`config.mk`:
```
export PLATFORM = asap7
export DESIGN_NAME = time_counter_flat
export DESIGN_NICKNAME = d
export VERILOG_FILES = /design/src/rtl/timer_pkg.sv /design/src/rtl/time_counter_if.sv /design/src/rtl/bin2bcd_seq.sv /design/src/rtl/time_counter.sv /design/src/flat_wrapper.sv
export SDC_FILE = /design/constraint.sdc
export NUM_CORES = 1
export LEC_CHECK = 0
export ABC_AREA = 1
export ABC_CLOCK_PERIOD_IN_PS = 690
export BUFFER_PORTS_ARGS = -buffer_cell BUFx2_ASAP7_75t_R
export CORE_AREA = 1 1 22.2 22.4
export CORNER = BC
export DETAILED_ROUTE_END_ITERATION = 8
export DIE_AREA = 0 0 23.2 23.4
export PLACE_DENSITY = 0.44
export SLEW_MARGIN = 5
export SYNTH_ARGS = -nofsm -noshare
export SYNTH_HDL_FRONTEND = slang
export SYNTH_HIERARCHICAL = 1
export SYNTH_MINIMUM_KEEP_SIZE = 0
export SYNTH_SLANG_ARGS = --single-unit
```
`constraint.sdc`:
```
# times in ps, capacitances in fF
create_clock -name clk -period 690 [get_ports clk]
set_clock_uncertainty 5 [all_clocks]
set_input_delay 138 -clock clk [delete_from_list [all_inputs] [get_ports clk]]
set_output_delay 138 -clock clk [all_outputs]
set_load 1 [all_outputs]
```
`src/rtl/timer_pkg.sv`:
```
`default_nettype none
// ============================================================================
//  Module      : timer_pkg
//  Description : Shared encodings, limits and BCD types for the stopwatch /
//                timer counting core.
//  Revision    : 1.0  initial release
// ============================================================================
package timer_pkg;

    // ctr_select encodings driven by the mode controller
    localparam logic [2:0] CTR_LOAD_T  = 3'd0;
    localparam logic [2:0] CTR_UP      = 3'd1;
    localparam logic [2:0] CTR_DOWN    = 3'd2;
    localparam logic [2:0] CTR_LOAD_SW = 3'd3;

    // tc_select encodings
    localparam logic TC_UP   = 1'b0;   // terminal at MAX_VAL
    localparam logic TC_DOWN = 1'b1;   // terminal at zero

    // Upper count limit in hundredths (99.99 s)
    localparam int MAX_VAL = 9999;

    // Load echo reset value; no clamped preset can ever equal it, so the very
    // first load request is always seen as a change.
    localparam logic [16:0] SYNCH_INIT_RST = 17'h1FFFF;

    // Binary width fed to the converter (covers 0..9999) and its fixed latency
    localparam int CONV_BITS    = 14;
    localparam int CONV_LATENCY = 17;

    // One BCD digit and the four-digit display vector {tens-s, ones-s, tenths, hundredths}
    typedef logic [3:0]       bcd_digit_t;
    typedef bcd_digit_t [3:0] bcd_vec_t;

endpackage : timer_pkg
`default_nettype wire

```
`src/rtl/time_counter_if.sv`:
```
`default_nettype none
// ============================================================================
//  Module      : time_counter_if
//  Description : Strobe / result bundle between the mode controller (master)
//                and the time counting core (slave).
//  Revision    : 1.0  initial release
// ============================================================================
interface time_counter_if;
    import timer_pkg::*;

    // controller -> counter
    logic        init_ld_en;
    logic        count_en;
    logic [2:0]  ctr_select;
    logic        tc_select;
    logic [16:0] init_val;

    // counter -> controller / display scanner
    bcd_vec_t    digits;
    logic [16:0] count_bin;
    logic [16:0] synch_init;
    logic        load_busy;
    logic        tc_limit_reached;

    modport master (
        output init_ld_en, count_en, ctr_select, tc_select, init_val,
        input  digits, count_bin, synch_init, load_busy, tc_limit_reached
    );

    modport slave (
        input  init_ld_en, count_en, ctr_select, tc_select, init_val,
        output digits, count_bin, synch_init, load_busy, tc_limit_reached
    );

endinterface : time_counter_if
`default_nettype wire

```
`src/rtl/bin2bcd_seq.sv`:
```
`default_nettype none
// ============================================================================
//  Module      : bin2bcd_seq
//  Description : Sequential double-dabble binary-to-BCD converter (4 digits).
//                One shift per cycle, padded to a fixed total latency so the
//                owner sees done exactly LATENCY-1 edges after start.
//  Revision    : 1.0  initial release
// ============================================================================
module bin2bcd_seq #(
    parameter int BIN_W   = 14,
    parameter int LATENCY = 17
) (
    input  wire logic             clk,
    input  wire logic             reset_n,
    input  wire logic             start,
    input  wire logic [BIN_W-1:0] bin_in,
    output logic                  busy,
    output logic                  done,
    output logic [15:0]           bcd_out
);

    localparam int SR_W  = 16 + BIN_W;
    localparam int CNT_W = $clog2(LATENCY);

    localparam logic [CNT_W-1:0] CNT_LAST   = CNT_W'(LATENCY - 1);
    localparam logic [CNT_W-1:0] CNT_SHIFTS = CNT_W'(BIN_W);

    localparam logic [0:0] ST_IDLE = 1'b0;
    localparam logic [0:0] ST_CONV = 1'b1;

    logic [0:0]       state_q, state_d;
    logic [CNT_W-1:0] cnt_q,   cnt_d;
    logic [SR_W-1:0]  sr_q,    sr_d;
    logic [SR_W-1:0]  sr_adj;

    // Add-3 correction of every BCD digit that is 5 or more, ahead of the shift
    assign sr_adj[BIN_W-1:0] = sr_q[BIN_W-1:0];
    for (genvar g = 0; g < 4; g++) begin : g_adj
        localparam int LSB = BIN_W + 4 * g;
        assign sr_adj[LSB +: 4] = (sr_q[LSB +: 4] >= 4'd5) ? (sr_q[LSB +: 4] + 4'd3)
                                                           : sr_q[LSB +: 4];
    end

    // Next-state: capture on start, shift BIN_W times, then idle out the padding
    always_comb begin
        state_d = state_q;
        cnt_d   = cnt_q;
        sr_d    = sr_q;
        case (state_q)
            ST_IDLE: begin
                if (start) begin
                    state_d = ST_CONV;
                    cnt_d   = '0;
                    sr_d    = {16'd0, bin_in};
                end
            end
            ST_CONV: begin
                if (cnt_q == CNT_LAST) begin
                    state_d = ST_IDLE;
                end else begin
                    cnt_d = cnt_q + CNT_W'(1);
                    if (cnt_q < CNT_SHIFTS) begin
                        sr_d = {sr_adj[SR_W-2:0], 1'b0};
                    end
                end
            end
            default: state_d = ST_IDLE;
        endcase
    end

    // Converter registers
    always_ff @(posedge clk or negedge reset_n) begin
        if (!reset_n) begin
            state_q <= ST_IDLE;
            cnt_q   <= '0;
            sr_q    <= '0;
        end else begin
            state_q <= state_d;
            cnt_q   <= cnt_d;
            sr_q    <= sr_d;
        end
    end

    assign busy    = (state_q == ST_CONV);
    assign done    = busy && (cnt_q == CNT_LAST);
    assign bcd_out = sr_q[SR_W-1 -: 16];

endmodule : bin2bcd_seq
`default_nettype wire

```
`src/rtl/time_counter.sv`:
```
`default_nettype none
// ============================================================================
//  Module      : time_counter
//  Description : Stopwatch / timer counting core. Holds SS.hh as four BCD
//                digits with a binary mirror, counts up or down on a divided
//                tick with saturation, and loads a clamped binary preset
//                through a sequential binary-to-BCD converter.
//  Revision    : 1.0  initial release
// ============================================================================
module time_counter #(
    parameter int CLK_HZ  = 100_000_000,
    parameter int TICK_HZ = 100,
    parameter int MAX_VAL = 9999
) (
    input  wire logic      clk,
    input  wire logic      reset_n,
    time_counter_if.slave  bus
);
    import timer_pkg::*;

    localparam int DIV_N = CLK_HZ / TICK_HZ;
    localparam int DIV_W = (DIV_N > 1) ? $clog2(DIV_N) : 1;

    localparam logic [DIV_W-1:0] DIV_TERM = DIV_W'(DIV_N - 1);
    localparam logic [16:0]      MAX_V    = 17'(MAX_VAL);

    logic [16:0]      clamp_val;
    logic             load_sel;
    logic             load_accept;
    logic             run_en;
    logic             tick;
    logic             conv_busy;
    logic             conv_done;
    logic [15:0]      conv_bcd;

    bcd_vec_t         digits_q, digits_d;
    bcd_vec_t         inc_vec, dec_vec;
    logic             inc_carry, dec_borrow;
    logic [16:0]      count_bin_q, count_bin_d;
    logic [16:0]      synch_init_q, synch_init_d;
    logic [16:0]      load_val_q, load_val_d;
    logic [DIV_W-1:0] div_q, div_d;

    // Load qualification: clamp the preset and accept only a changed value
    always_comb begin
        clamp_val   = (bus.init_val > MAX_V) ? MAX_V : bus.init_val;
        load_sel    = (bus.ctr_select == CTR_LOAD_T) || (bus.ctr_select == CTR_LOAD_SW);
        load_accept = bus.init_ld_en && load_sel && !conv_busy && (clamp_val != synch_init_q);
    end

    // Run qualification and tick at the divider terminal value
    always_comb begin
        run_en = bus.count_en && !conv_busy
              && ((bus.ctr_select == CTR_UP) || (bus.ctr_select == CTR_DOWN));
        tick   = run_en && (div_q == DIV_TERM);
    end

    bin2bcd_seq #(
        .BIN_W   (CONV_BITS),
        .LATENCY (CONV_LATENCY)
    ) u_bin2bcd (
        .clk     (clk),
        .reset_n (reset_n),
        .start   (load_accept),
        .bin_in  (clamp_val[CONV_BITS-1:0]),
        .busy    (conv_busy),
        .done    (conv_done),
        .bcd_out (conv_bcd)
    );

    // Ripple BCD increment (9->0 carries) and decrement (0->9 borrows)
    always_comb begin
        inc_vec    = digits_q;
        dec_vec    = digits_q;
        inc_carry  = 1'b1;
        dec_borrow = 1'b1;
        for (int i = 0; i < 4; i++) begin
            if (inc_carry) begin
                if (digits_q[i] == 4'd9) begin
                    inc_vec[i] = 4'd0;
                end else begin
                    inc_vec[i] = digits_q[i] + 4'd1;
                    inc_carry  = 1'b0;
                end
            end
            if (dec_borrow) begin
                if (digits_q[i] == 4'd0) begin
                    dec_vec[i] = 4'd9;
                end else begin
                    dec_vec[i] = digits_q[i] - 4'd1;
                    dec_borrow = 1'b0;
                end
            end
        end
    end

    // Divider: cleared while a load is starting or converting, frozen when not running
    always_comb begin
        div_d = div_q;
        if (load_accept || conv_busy) begin
            div_d = '0;
        end else if (run_en) begin
            div_d = tick ? '0 : (div_q + DIV_W'(1));
        end
    end

    // Count update in priority order: load commit, load accept, tick, hold
    always_comb begin
        digits_d     = digits_q;
        count_bin_d  = count_bin_q;
        synch_init_d = synch_init_q;
        load_val_d   = load_val_q;
        if (conv_done) begin
            digits_d     = conv_bcd;
            count_bin_d  = load_val_q;
            synch_init_d = load_val_q;
        end else if (load_accept) begin
            load_val_d = clamp_val;
        end else if (tick) begin
            if ((bus.ctr_select == CTR_UP) && (count_bin_q != MAX_V)) begin
                digits_d    = inc_vec;
                count_bin_d = count_bin_q + 17'd1;
            end else if ((bus.ctr_select == CTR_DOWN) && (count_bin_q != '0)) begin
                digits_d    = dec_vec;
                count_bin_d = count_bin_q - 17'd1;
            end
        end
    end

    // State registers
    always_ff @(posedge clk or negedge reset_n) begin
        if (!reset_n) begin
            digits_q     <= '0;
            count_bin_q  <= '0;
            synch_init_q <= SYNCH_INIT_RST;
            load_val_q   <= '0;
            div_q        <= '0;
        end else begin
            digits_q     <= digits_d;
            count_bin_q  <= count_bin_d;
            synch_init_q <= synch_init_d;
            load_val_q   <= load_val_d;
            div_q        <= div_d;
        end
    end

    // Outputs; terminal count is combinational from the count register
    always_comb begin
        bus.digits           = digits_q;
        bus.count_bin        = count_bin_q;
        bus.synch_init       = synch_init_q;
        bus.load_busy        = conv_busy;
        bus.tc_limit_reached = (bus.tc_select == TC_DOWN) ? (count_bin_q == '0)
                                                          : (count_bin_q == MAX_V);
    end

endmodule : time_counter
`default_nettype wire

```
`src/flat_wrapper.sv`:
```
// flat-port wrapper written by rule: the top's interface ports become plain ports
module time_counter_flat import timer_pkg::*;
#(
    parameter int CLK_HZ  = 100_000_000,
    parameter int TICK_HZ = 100,
    parameter int MAX_VAL = 9999
)
  (clk, reset_n, bus_init_ld_en, bus_count_en, bus_ctr_select, bus_tc_select, bus_init_val, bus_digits, bus_count_bin, bus_synch_init, bus_load_busy, bus_tc_limit_reached);
  time_counter_if bus_i ();
  input  wire logic clk;
  input  wire logic reset_n;
  input wire logic [$bits(bus_i.init_ld_en)-1:0] bus_init_ld_en;
  input wire logic [$bits(bus_i.count_en)-1:0] bus_count_en;
  input wire logic [$bits(bus_i.ctr_select)-1:0] bus_ctr_select;
  input wire logic [$bits(bus_i.tc_select)-1:0] bus_tc_select;
  input wire logic [$bits(bus_i.init_val)-1:0] bus_init_val;
  output wire logic [$bits(bus_i.digits)-1:0] bus_digits;
  output wire logic [$bits(bus_i.count_bin)-1:0] bus_count_bin;
  output wire logic [$bits(bus_i.synch_init)-1:0] bus_synch_init;
  output wire logic [$bits(bus_i.load_busy)-1:0] bus_load_busy;
  output wire logic [$bits(bus_i.tc_limit_reached)-1:0] bus_tc_limit_reached;
  assign bus_i.init_ld_en = bus_init_ld_en;
  assign bus_i.count_en = bus_count_en;
  assign bus_i.ctr_select = bus_ctr_select;
  assign bus_i.tc_select = bus_tc_select;
  assign bus_i.init_val = bus_init_val;
  assign bus_digits = bus_i.digits;
  assign bus_count_bin = bus_i.count_bin;
  assign bus_synch_init = bus_i.synch_init;
  assign bus_load_busy = bus_i.load_busy;
  assign bus_tc_limit_reached = bus_i.tc_limit_reached;
  time_counter #(.CLK_HZ(CLK_HZ), .TICK_HZ(TICK_HZ), .MAX_VAL(MAX_VAL)) u_core (.clk(clk), .reset_n(reset_n), .bus(bus_i));
endmodule
```
==> metrics.md, run 1 <==
| Metric | Value |
|---|---|
| Maximum number of pins on one net before global-route repair | `72` |
| Buffers on Ports | `76` |
| Worst-Skew Late Latency | `approximately 64 ps` |
| Dominant delay contributor by cell family on the critical path | `simple AND/OR/NAND/NOR gates` |
| Initial cell density of the core | `0.2983` |
| Cell area reported after detailed placement | `about 150 µm²` |
| Highest-delay cell along the critical path | `NOR2x1_ASAP7_75t_R` |
| Die outline height | `~23 µm` |
| Post-synthesis sequential area ratio | `0.3363` |
| Most frequently used flop master after synthesis | `DFFASRHQNx1_ASAP7_75t_R` |
| Number of buffers and inverters on the critical path | `4` |
| Count of endpoints failing setup in the final report | `0` |
| Leakage power | `0.07884 µW` |
| Area of all placed cells without fillers | `approximately 150 µm²` |
| Cell area after synthesis | `around 130 µm²` |
| Number of buffers added by the clock tree synthesis step | `17` |
| Post-DP HPWL | `2.260 mm` |
| Routability-driven placement congestion ratio | `0.5303` |
| Number of antenna cells inserted | `0` |
| Minimum clock period | `about 450 ps` |
| Clock root cell | `BUFx4_ASAP7_75t_R` |
| Share of final-layout standard cells stronger than drive strength 1 | `0.2124` |
| Mean instance size in the synthesized netlist | `about 0.13 µm²` |
| Die outline area | `roughly 540 µm²` |
| Number of buffers inserted by post-CTS setup repair | `0` |
| Count of antenna-violating nets left after detailed routing | `0` |
| Data required time at the worst endpoint | `~730 ps` |
| Area growth from synthesis to layout | `13.24%` |
| Final cycle utilization of the critical path | `0.6504` |
| Delay contributed by the slowest stage of the critical path | `slightly above 70 ps` |
| Number of nets in the finished design | `1251` |
| Maximum operating frequency | `~2200 MHz` |
| Clock-pin slew on the worst setup and hold paths | `about 11 ps` |
| Number of warnings reported in the yosys synthesis log | `34` |
| Setup repair after global routing missed its margin | `false` |
| Cell-by-cell listing of the critical path | `INVx1 -> BUFx3 -> AND3x1 -> BUFx3 -> NOR2x1 -> INVx1 -> NAND2x1 -> AOI21x1 -> NAND2x1 -> OAI21x1` |
| TritonCTS clock tree | `built` |
| Number of design rule violations left after detail routing | `0` |
| Critical path endpoint category | `register` |
| Drt via density | `approximately 6.5` |
| Finished Core Util | `0.3378` |
| Most frequent cells in the layout | `167 x INVx1_ASAP7_75t_R, 129 x NOR2x1_ASAP7_75t_R, 123 x NAND2x1_ASAP7_75t_R, 118 x DFFASRHQNx1_ASAP7_75t_R, 118 x TIEHIx1_ASAP7_75t_R` |
| Maximum vdd ir drop | `roughly 0.0033 V` |
| Drt pass-1 iters | `4` |
| Placement row count | `78` |
| Placeable core area | `approximately 450 µm²` |
| Total number of vias | `9108` |
| Overall routing resource usage | `0.06827` |
| Summed negative setup slack over all endpoints | `0 ps` |
| CTS Sinks | `about 120` |
| Overflow after GRT | `0` |
| Slew headroom | `0.4013` |
| Yosys reg bits | `roughly 120` |
| Count of maximum capacitance violations | `0` |
| Worst setup SP type | `register` |
| Worst slew pin tran | `191.6 ps` |
| Global-route wire length before repair | `4.673 mm` |
| Worst-case clock buffer depth | `2` |
| Number of pins exceeding their max-slew limit in the final report | `0` |
| Number of DRC violations after detailed-routing iteration 0 | `~180` |
| Die width | `around 23 µm` |
| Detailed-route wire length per cell | `between 2 and 2.5 µm` |
| Count of instances resized after the clock tree is built | `0` |
| Routed wire length | `about 3.0 mm` |
| Most common cell after layout, fill and taps aside | `INVx1_ASAP7_75t_R` |
| Result of the run | `completed` |
| Number of levels the H-tree was split into | `4` |
| Num ports | `77` |
| Post-synthesis async set-or-reset flop share | `1.000` |
| Hold buffer count at CTS | `0` |
| Endpoints failing hold | `0` |
| Data arrival at the endpoint of the critical path | `approximately 490 ps` |
| Maximum fanout along the worst path | `33` |
| Worst min path class | `register to register` |
| Instance count of the mapped netlist | `between 1000 and 1500` |
| Vias in the first global route | `between 8000 and 9000` |
| Count of different cell masters after synthesis | `48` |
| Power per cell area | `~12000 mW/mm²` |
| Worst Path Class, Setup | `register to register` |
[sequential cells by signal, summed over array words and instances (netlist names)]
| register | cells |
|---|---|
| u_core/u_bin2bcd/sr_q | 30 |
| u_core/div_q | 20 |
| u_core/bus.digits | 16 |
| u_core/u_bin2bcd/cnt_q | 5 |
| u_core/u_bin2bcd/busy | 1 |
| u_core/load_val_q | 14 |
| u_core/bus.count_bin | 17 |
| u_core/bus.synch_init | 15 |
[Yosys cell counts, types with 3 or more instances]
| master | n | area (µm²) |
|---|---|---|
| INVx1_ASAP7_75t_R | 167 | 7.305 |
| NOR2x1_ASAP7_75t_R | 129 | 11.28 |
| NAND2x1_ASAP7_75t_R | 123 | 10.76 |
| DFFASRHQNx1_ASAP7_75t_R | 118 | 44.73 |
| AO21x1_ASAP7_75t_R | 86 | 7.523 |
| OAI21x1_ASAP7_75t_R | 70 | 8.165 |
| XOR2x2_ASAP7_75t_R | 63 | 10.10 |
| AND3x1_ASAP7_75t_R | 42 | 3.674 |
| AND2x2_ASAP7_75t_R | 33 | 2.887 |
| AOI21x1_ASAP7_75t_R | 32 | 3.732 |
| NAND3x1_ASAP7_75t_R | 24 | 3.849 |
| BUFx2_ASAP7_75t_R | 23 | 1.677 |
| OA21x2_ASAP7_75t_R | 17 | 1.735 |
| NOR3x1_ASAP7_75t_R | 16 | 2.566 |
| AND4x1_ASAP7_75t_R | 11 | 1.123 |
| BUFx3_ASAP7_75t_R | 10 | 0.8748 |
| NOR2x2_ASAP7_75t_R | 9 | 1.312 |
| AO221x1_ASAP7_75t_R | 8 | 1.166 |
| AO21x2_ASAP7_75t_R | 6 | 0.6124 |
| OR3x1_ASAP7_75t_R | 5 | 0.4374 |
| AND5x1_ASAP7_75t_R | 4 | 0.4666 |
| INVx2_ASAP7_75t_R | 4 | 0.2333 |
| OAI22x1_ASAP7_75t_R | 4 | 0.5832 |
| AOI211x1_ASAP7_75t_R | 3 | 0.5249 |
| BUFx12f_ASAP7_75t_R | 3 | 0.7873 |
| BUFx6f_ASAP7_75t_R | 3 | 0.4374 |
| OR4x1_ASAP7_75t_R | 3 | 0.3062 |
| OR5x1_ASAP7_75t_R | 3 | 0.3499 |
| XNOR2x2_ASAP7_75t_R | 3 | 0.4811 |
[cell families (layout without fill, tap and decap cells)]
kind of cell    Yosys count  count (layout)  share of synthesized area
other cells               2             118                  0.0006578
fa+ha+maj                 1               1                   0.001535
flops                   118             118                     0.3363
compound gates          236             236                     0.1926
simple gates            408             408                     0.2987
xor+xnor                 68              68                    0.08222
buf+inv                 214             289                    0.08792
[path summary, 6_finish.rpt]
kind / from / endpoint / slack, ps / depth (start not counted)
setup / recovery: u_core/u_bin2bcd/busy / u_core/bus.digits[10] / 241 / 10
hold / removal: u_core/bus.synch_init[15] / u_core/bus.synch_init[15] / 35 / 1
setup reg to reg: u_core/u_bin2bcd/busy / u_core/bus.digits[10] / 241 / 10
hold reg to reg: u_core/bus.synch_init[15] / u_core/bus.synch_init[15] / 35 / 1
max in group asynchronous: reset_n / u_core/bus.synch_init[1] / 444 / 2
min in group asynchronous: reset_n / u_core/div_q[15] / 83 / 1
[worst register-to-register path, stage delays in order (launching register included)]
cell,delay [ps]
DFFASRHQNx1_ASAP7_75t_R,60
INVx1_ASAP7_75t_R,25
BUFx3_ASAP7_75t_R,41
AND3x1_ASAP7_75t_R,71
BUFx3_ASAP7_75t_R,37
NOR2x1_ASAP7_75t_R,75
INVx1_ASAP7_75t_R,38
NAND2x1_ASAP7_75t_R,21
AOI21x1_ASAP7_75t_R,37
NAND2x1_ASAP7_75t_R,15
OAI21x1_ASAP7_75t_R,7
[routing by layer]
| layer | global-route usage | wire, µm | part of all wire | up-vias |
|---|---|---|---|---|
| M7 | 0 | 0 | 0 | - |
| M6 | 0 | 0 | 0 | 0 |
| M5 | 0.01403 | 43 | 0.014 | 0 |
| M4 | 0.02223 | 154 | 0.052 | 48 |
| M3 | 0.1330 | 1447 | 0.49 | 262 |
| M2 | 0.1651 | 1330 | 0.45 | 5217 |
| M1 | - | - | - | 3581 |
[stage by stage]
step | hold slack, ps | std cells | power [µW] | setup WS (ps)
floorplan | 30.48 | 1163 | 1339 | 259.4
global placement | 35.31 | 1361 | 1472 | 184.0
detailed placement | 35.34 | 1362 | 1471 | 183.4
CTS | 35.70 | 1394 | 1799 | 236.1
global route | 36.78 | 1394 | 1862 | 211.9
finish | 35.47 | 1394 | 1782 | 241.3
[report_power, final]
part	leakage, µW	switching [µW]	internal (µW)
sequential	0.0132	119	366
clock	0.00506	114	209
combinational	0.0606	531	442
total	0.0788	764	1020
[layout make-up]
class | count | area (µm²)
inverters | 173 | 7.684
clock inverters | 5 | 0.3645
fillers | 2273 | 295.2
multi-input cells | 713 | 76.49
tie cells | 118 | 5.161
flip-flops and latches | 118 | 44.73
clock buffers | 27 | 5.147
repair buffers | 84 | 6.488
well taps | 156 | 4.549
(Power assumes the default switching activity.)
==> inputs of run 2 (changes only) <==
--- a/config.mk
+++ b/config.mk
@@ -6,7 +6,7 @@
 export NUM_CORES = 1
 export LEC_CHECK = 0
 export ABC_AREA = 1
-export ABC_CLOCK_PERIOD_IN_PS = 690
+export ABC_CLOCK_PERIOD_IN_PS = 460
 export BUFFER_PORTS_ARGS = -buffer_cell BUFx2_ASAP7_75t_R
 export CORE_AREA = 1 1 22.2 22.4
 export CORNER = BC
==> constraint.sdc (replaced) <==
# times in ps, capacitances in fF
create_clock -name clk -period 460 [get_ports clk]
set_clock_uncertainty 5 [all_clocks]
set_input_delay 92 -clock clk [delete_from_list [all_inputs] [get_ports clk]]
set_output_delay 92 -clock clk [all_outputs]
set_load 1 [all_outputs]
==> run 2 against run 1 <==
  * Register-to-register slack worse by 140 ps
  * Non-clock buffer count is 8 higher
  * Count of clock-buffer cells in the layout is 1 higher
  * Critical path type unchanged
  * Highest routed layer unchanged
==> metrics.md, run 2 (synthesis results as in run 1) <==
| Metric | Value |
|---|---|
| Most frequent cells in the layout | `167 x INVx1_ASAP7_75t_R, 129 x NOR2x1_ASAP7_75t_R, 123 x NAND2x1_ASAP7_75t_R, 118 x DFFASRHQNx1_ASAP7_75t_R, 118 x TIEHIx1_ASAP7_75t_R` |
| Global-route wire length before repair | `4.692 mm (+0.41%)` |
| Maximum fanout along the worst path | `23 (-30%)` |
| Worst setup SP type | `register` |
| Maximum vdd ir drop | `0.004263 V (+28%)` |
| Endpoints failing hold | `0 (unchanged)` |
| Overall routing resource usage | `0.06877 (+0.0004955)` |
| Routability-driven placement congestion ratio | `0.5325 (+0.41%)` |
| Dominant delay contributor by cell family on the critical path | `simple AND/OR/NAND/NOR gates` |
| Setup repair after global routing missed its margin | `false` |
| Routed wire length on M3 | `1.454 mm (+0.48%)` |
| Cell-by-cell listing of the critical path | `INVx1 -> NOR2x1 -> AND3x1 -> INVx3 -> OR4x1 -> AOI21x1 -> NOR2x1 -> BUFx3 -> INVx1 -> NAND2x1 -> AOI21x1 -> NAND2x1 -> OAI21x1` |
| Area growth from synthesis to layout | `13.71%` |
| Placeable core area | `445.8 µm² (unchanged)` |
| Power per cell area | `17720 mW/mm² (+50%)` |
| Number of non-filler instances in the completed layout | `1402 (+0.57%)` |
| Overflow after GRT | `0 (unchanged)` |
| Num ports | `77 (unchanged)` |
| Drt via density | `6.471 (-0.95%)` |
| M4 wire len | `132 µm (-14%)` |
| Worst min path class | `register to register` |
| Internal power | `1530 µW (+50%)` |
| Vias in the first global route | `8486 (-1.4%)` |
| Number of antenna cells inserted | `0 (unchanged)` |
| Routed wire length | `3.033 mm (+1.9%)` |
| Detailed-route wire length per cell | `2.163 µm (+1.3%)` |
| Flip-flop count of the largest register after layout | `30 (unchanged)` |
| Die outline area | `542.9 µm² (unchanged)` |
| Clock-pin slew on the worst setup and hold paths | `13 ps (+2 ps)` |
| Data required time at the worst endpoint | `502 ps (-231 ps)` |
| Worst slew pin tran | `185.7 ps (-5.926 ps)` |
| Total number of vias | `9073 (-0.38%)` |
| Maximum operating frequency | `2790 MHz (+25%)` |
| Worst-Skew Late Latency | `64 ps (about the same)` |
| Summed negative setup slack over all endpoints | `0 ps (unchanged)` |
| Number of DRC violations after detailed-routing iteration 0 | `178 (-1.7%)` |
| Number of levels the H-tree was split into | `4 (unchanged)` |
| Portion of total power attributed to the clock network | `0.182 (about the same)` |
| Buffers on Ports | `76 (unchanged)` |
| Number of pins exceeding their max-slew limit in the final report | `0 (unchanged)` |
| Data arrival at the endpoint of the critical path | `400 ps (-91 ps)` |
| Result of the run | `completed` |
| Count of maximum capacitance violations | `0 (unchanged)` |
| Cell count after placement | `1370 (+0.59%)` |
| Worst-case clock buffer depth | `2 (unchanged)` |
| Switching share of power | `0.4292 (about the same)` |
| Count of endpoints failing setup in the final report | `0 (unchanged)` |
| Die width | `23.20 µm (unchanged)` |
| Share of final-layout standard cells stronger than drive strength 1 | `0.2175 (+0.005057)` |
| Worst reg2reg setup slack | `102 ps (-140 ps)` |
| Die outline height | `23.40 µm (unchanged)` |
| Highest-delay cell along the critical path | `DFFASRHQNx1_ASAP7_75t_R` |
| Number of buffers added by the clock tree synthesis step | `17 (unchanged)` |
| Number of buffers and inverters on the critical path | `4 (unchanged)` |
| Switching power | `1150 µW (+50%)` |
| Number of nets in the finished design | `1259 (+0.64%)` |
| Post-DP HPWL | `2.304 mm (+1.9%)` |
| Most common cell after layout, fill and taps aside | `INVx1_ASAP7_75t_R` |
| Worst Path Class, Setup | `register to register` |
| Placement row count | `78 (unchanged)` |
| Count of instances resized after the clock tree is built | `0 (unchanged)` |
| Clock root cell | `BUFx4_ASAP7_75t_R` |
| CTS Sinks | `118 (unchanged)` |
| Slew headroom | `0.4198 (+0.01852)` |
| Part of the total power dissipated in combinational logic | `0.546 (about the same)` |
| Number of design rule violations left after detail routing | `0 (unchanged)` |
| Drt pass-1 iters | `3 (-1)` |
| Count of antenna-violating nets left after detailed routing | `0 (unchanged)` |
| Wl on M2 | `1.410 mm (+6.0%)` |
| TritonCTS clock tree | `built` |
| Maximum number of pins on one net before global-route repair | `53 (-26%)` |
| Delay contributed by the slowest stage of the critical path | `60 ps (-11 ps)` |
| Largest register by flop count | `u_core/u_bin2bcd/sr_q` |
| Final cycle utilization of the critical path | `0.7791 (+0.1288)` |
| Hold buffer count at CTS | `0 (unchanged)` |
| Seq pwr share | `0.272 (about the same)` |
| Critical path endpoint category | `register` |
| Leakage power | `0.07935 µW (+0.65%)` |
| Number of buffers inserted by post-CTS setup repair | `0 (unchanged)` |
| Minimum clock period | `358.4 ps (-90.34 ps)` |
| Initial cell density of the core | `0.2983 (unchanged)` |
-- run 2: cell types whose count changed in the layout (fill, tap and decap cells not counted), sizes merged --
cell and change:
BUF +9, INV -1
-- run 2: final timing paths --
path | startpoint | end | depth (start not counted)
worst max-delay path | u_core/u_bin2bcd/busy | u_core/bus.digits[8] | 13
worst max register to register | u_core/u_bin2bcd/busy | u_core/bus.digits[8] | 13
worst min-delay path | u_core/u_bin2bcd/sr_q[0] | u_core/u_bin2bcd/sr_q[0] | 1
min in group asynchronous | reset_n | u_core/div_q[7] | 1
max in group asynchronous | reset_n | u_core/div_q[6] | 3
worst min register to register | u_core/u_bin2bcd/sr_q[0] | u_core/u_bin2bcd/sr_q[0] | 1
-- run 2: cell type report --
class                           instances  area [µm²]
Fill cell                            2293       294.6
Multi-Input combinational cell        713       76.49
Sequential cell                       118       44.73
Inverter                              173       7.684
Timing Repair Buffer                   92       7.071
Clock buffer                           28       5.220
Tie cell                              118       5.161
Tap cell                              156       4.549
Clock inverter                          4      0.3353
-- run 2: worst reg2reg max path, stage by stage, from the launching register on --
cell and delay (ps):
DFFASRHQNx1_ASAP7_75t_R 60, INVx1_ASAP7_75t_R 22, NOR2x1_ASAP7_75t_R 14, AND3x1_ASAP7_75t_R 25
INVx3_ASAP7_75t_R 18, OR4x1_ASAP7_75t_R 35, AOI21x1_ASAP7_75t_R 21, NOR2x1_ASAP7_75t_R 10
BUFx3_ASAP7_75t_R 29, INVx1_ASAP7_75t_R 23, NAND2x1_ASAP7_75t_R 18, AOI21x1_ASAP7_75t_R 37
NAND2x1_ASAP7_75t_R 16, OAI21x1_ASAP7_75t_R 8
-- run 2: power by group through the flow --
stage | logic [µW] | registers [µW] | clock network [µW]
after CTS | 1480 | 730 | 497
after detailed placement | 1470 | 736 | 0
after global routing | 1540 | 743 | 512
after global placement | 1470 | 738 | 0
final | 1460 | 728 | 489
after floorplan | 1310 | 695 | 0
-- run 2: per-stage QoR --
stage | util | hold slack [ps] | setup WS, ps | cell area, µm² | power, µW
final | 0.3393 | 32.80 | 101.6 | 151.2 | 2680
after global routing | 0.3393 | 33.93 | 81.97 | 151.2 | 2797
after CTS | 0.3393 | 32.59 | 96.92 | 151.2 | 2705
after detailed placement | 0.3268 | 32.35 | 56.84 | 145.7 | 2210
after global placement | 0.3268 | 32.59 | 60.99 | 145.7 | 2210
after floorplan | - | 30.48 | 75.37 | 138.1 | 2008
-- run 2: layer usage --
metal | vias up | part of all wire | GRT usage
M7 | - | 0 | 0
M6 | 0 | 0 | 0
M5 | 0 | 0.012 | 0.01162
M4 | 38 | 0.044 | 0.02029
M3 | 254 | 0.48 | 0.1319
M2 | 5185 | 0.46 | 0.1728
M1 | 3596 | - | -
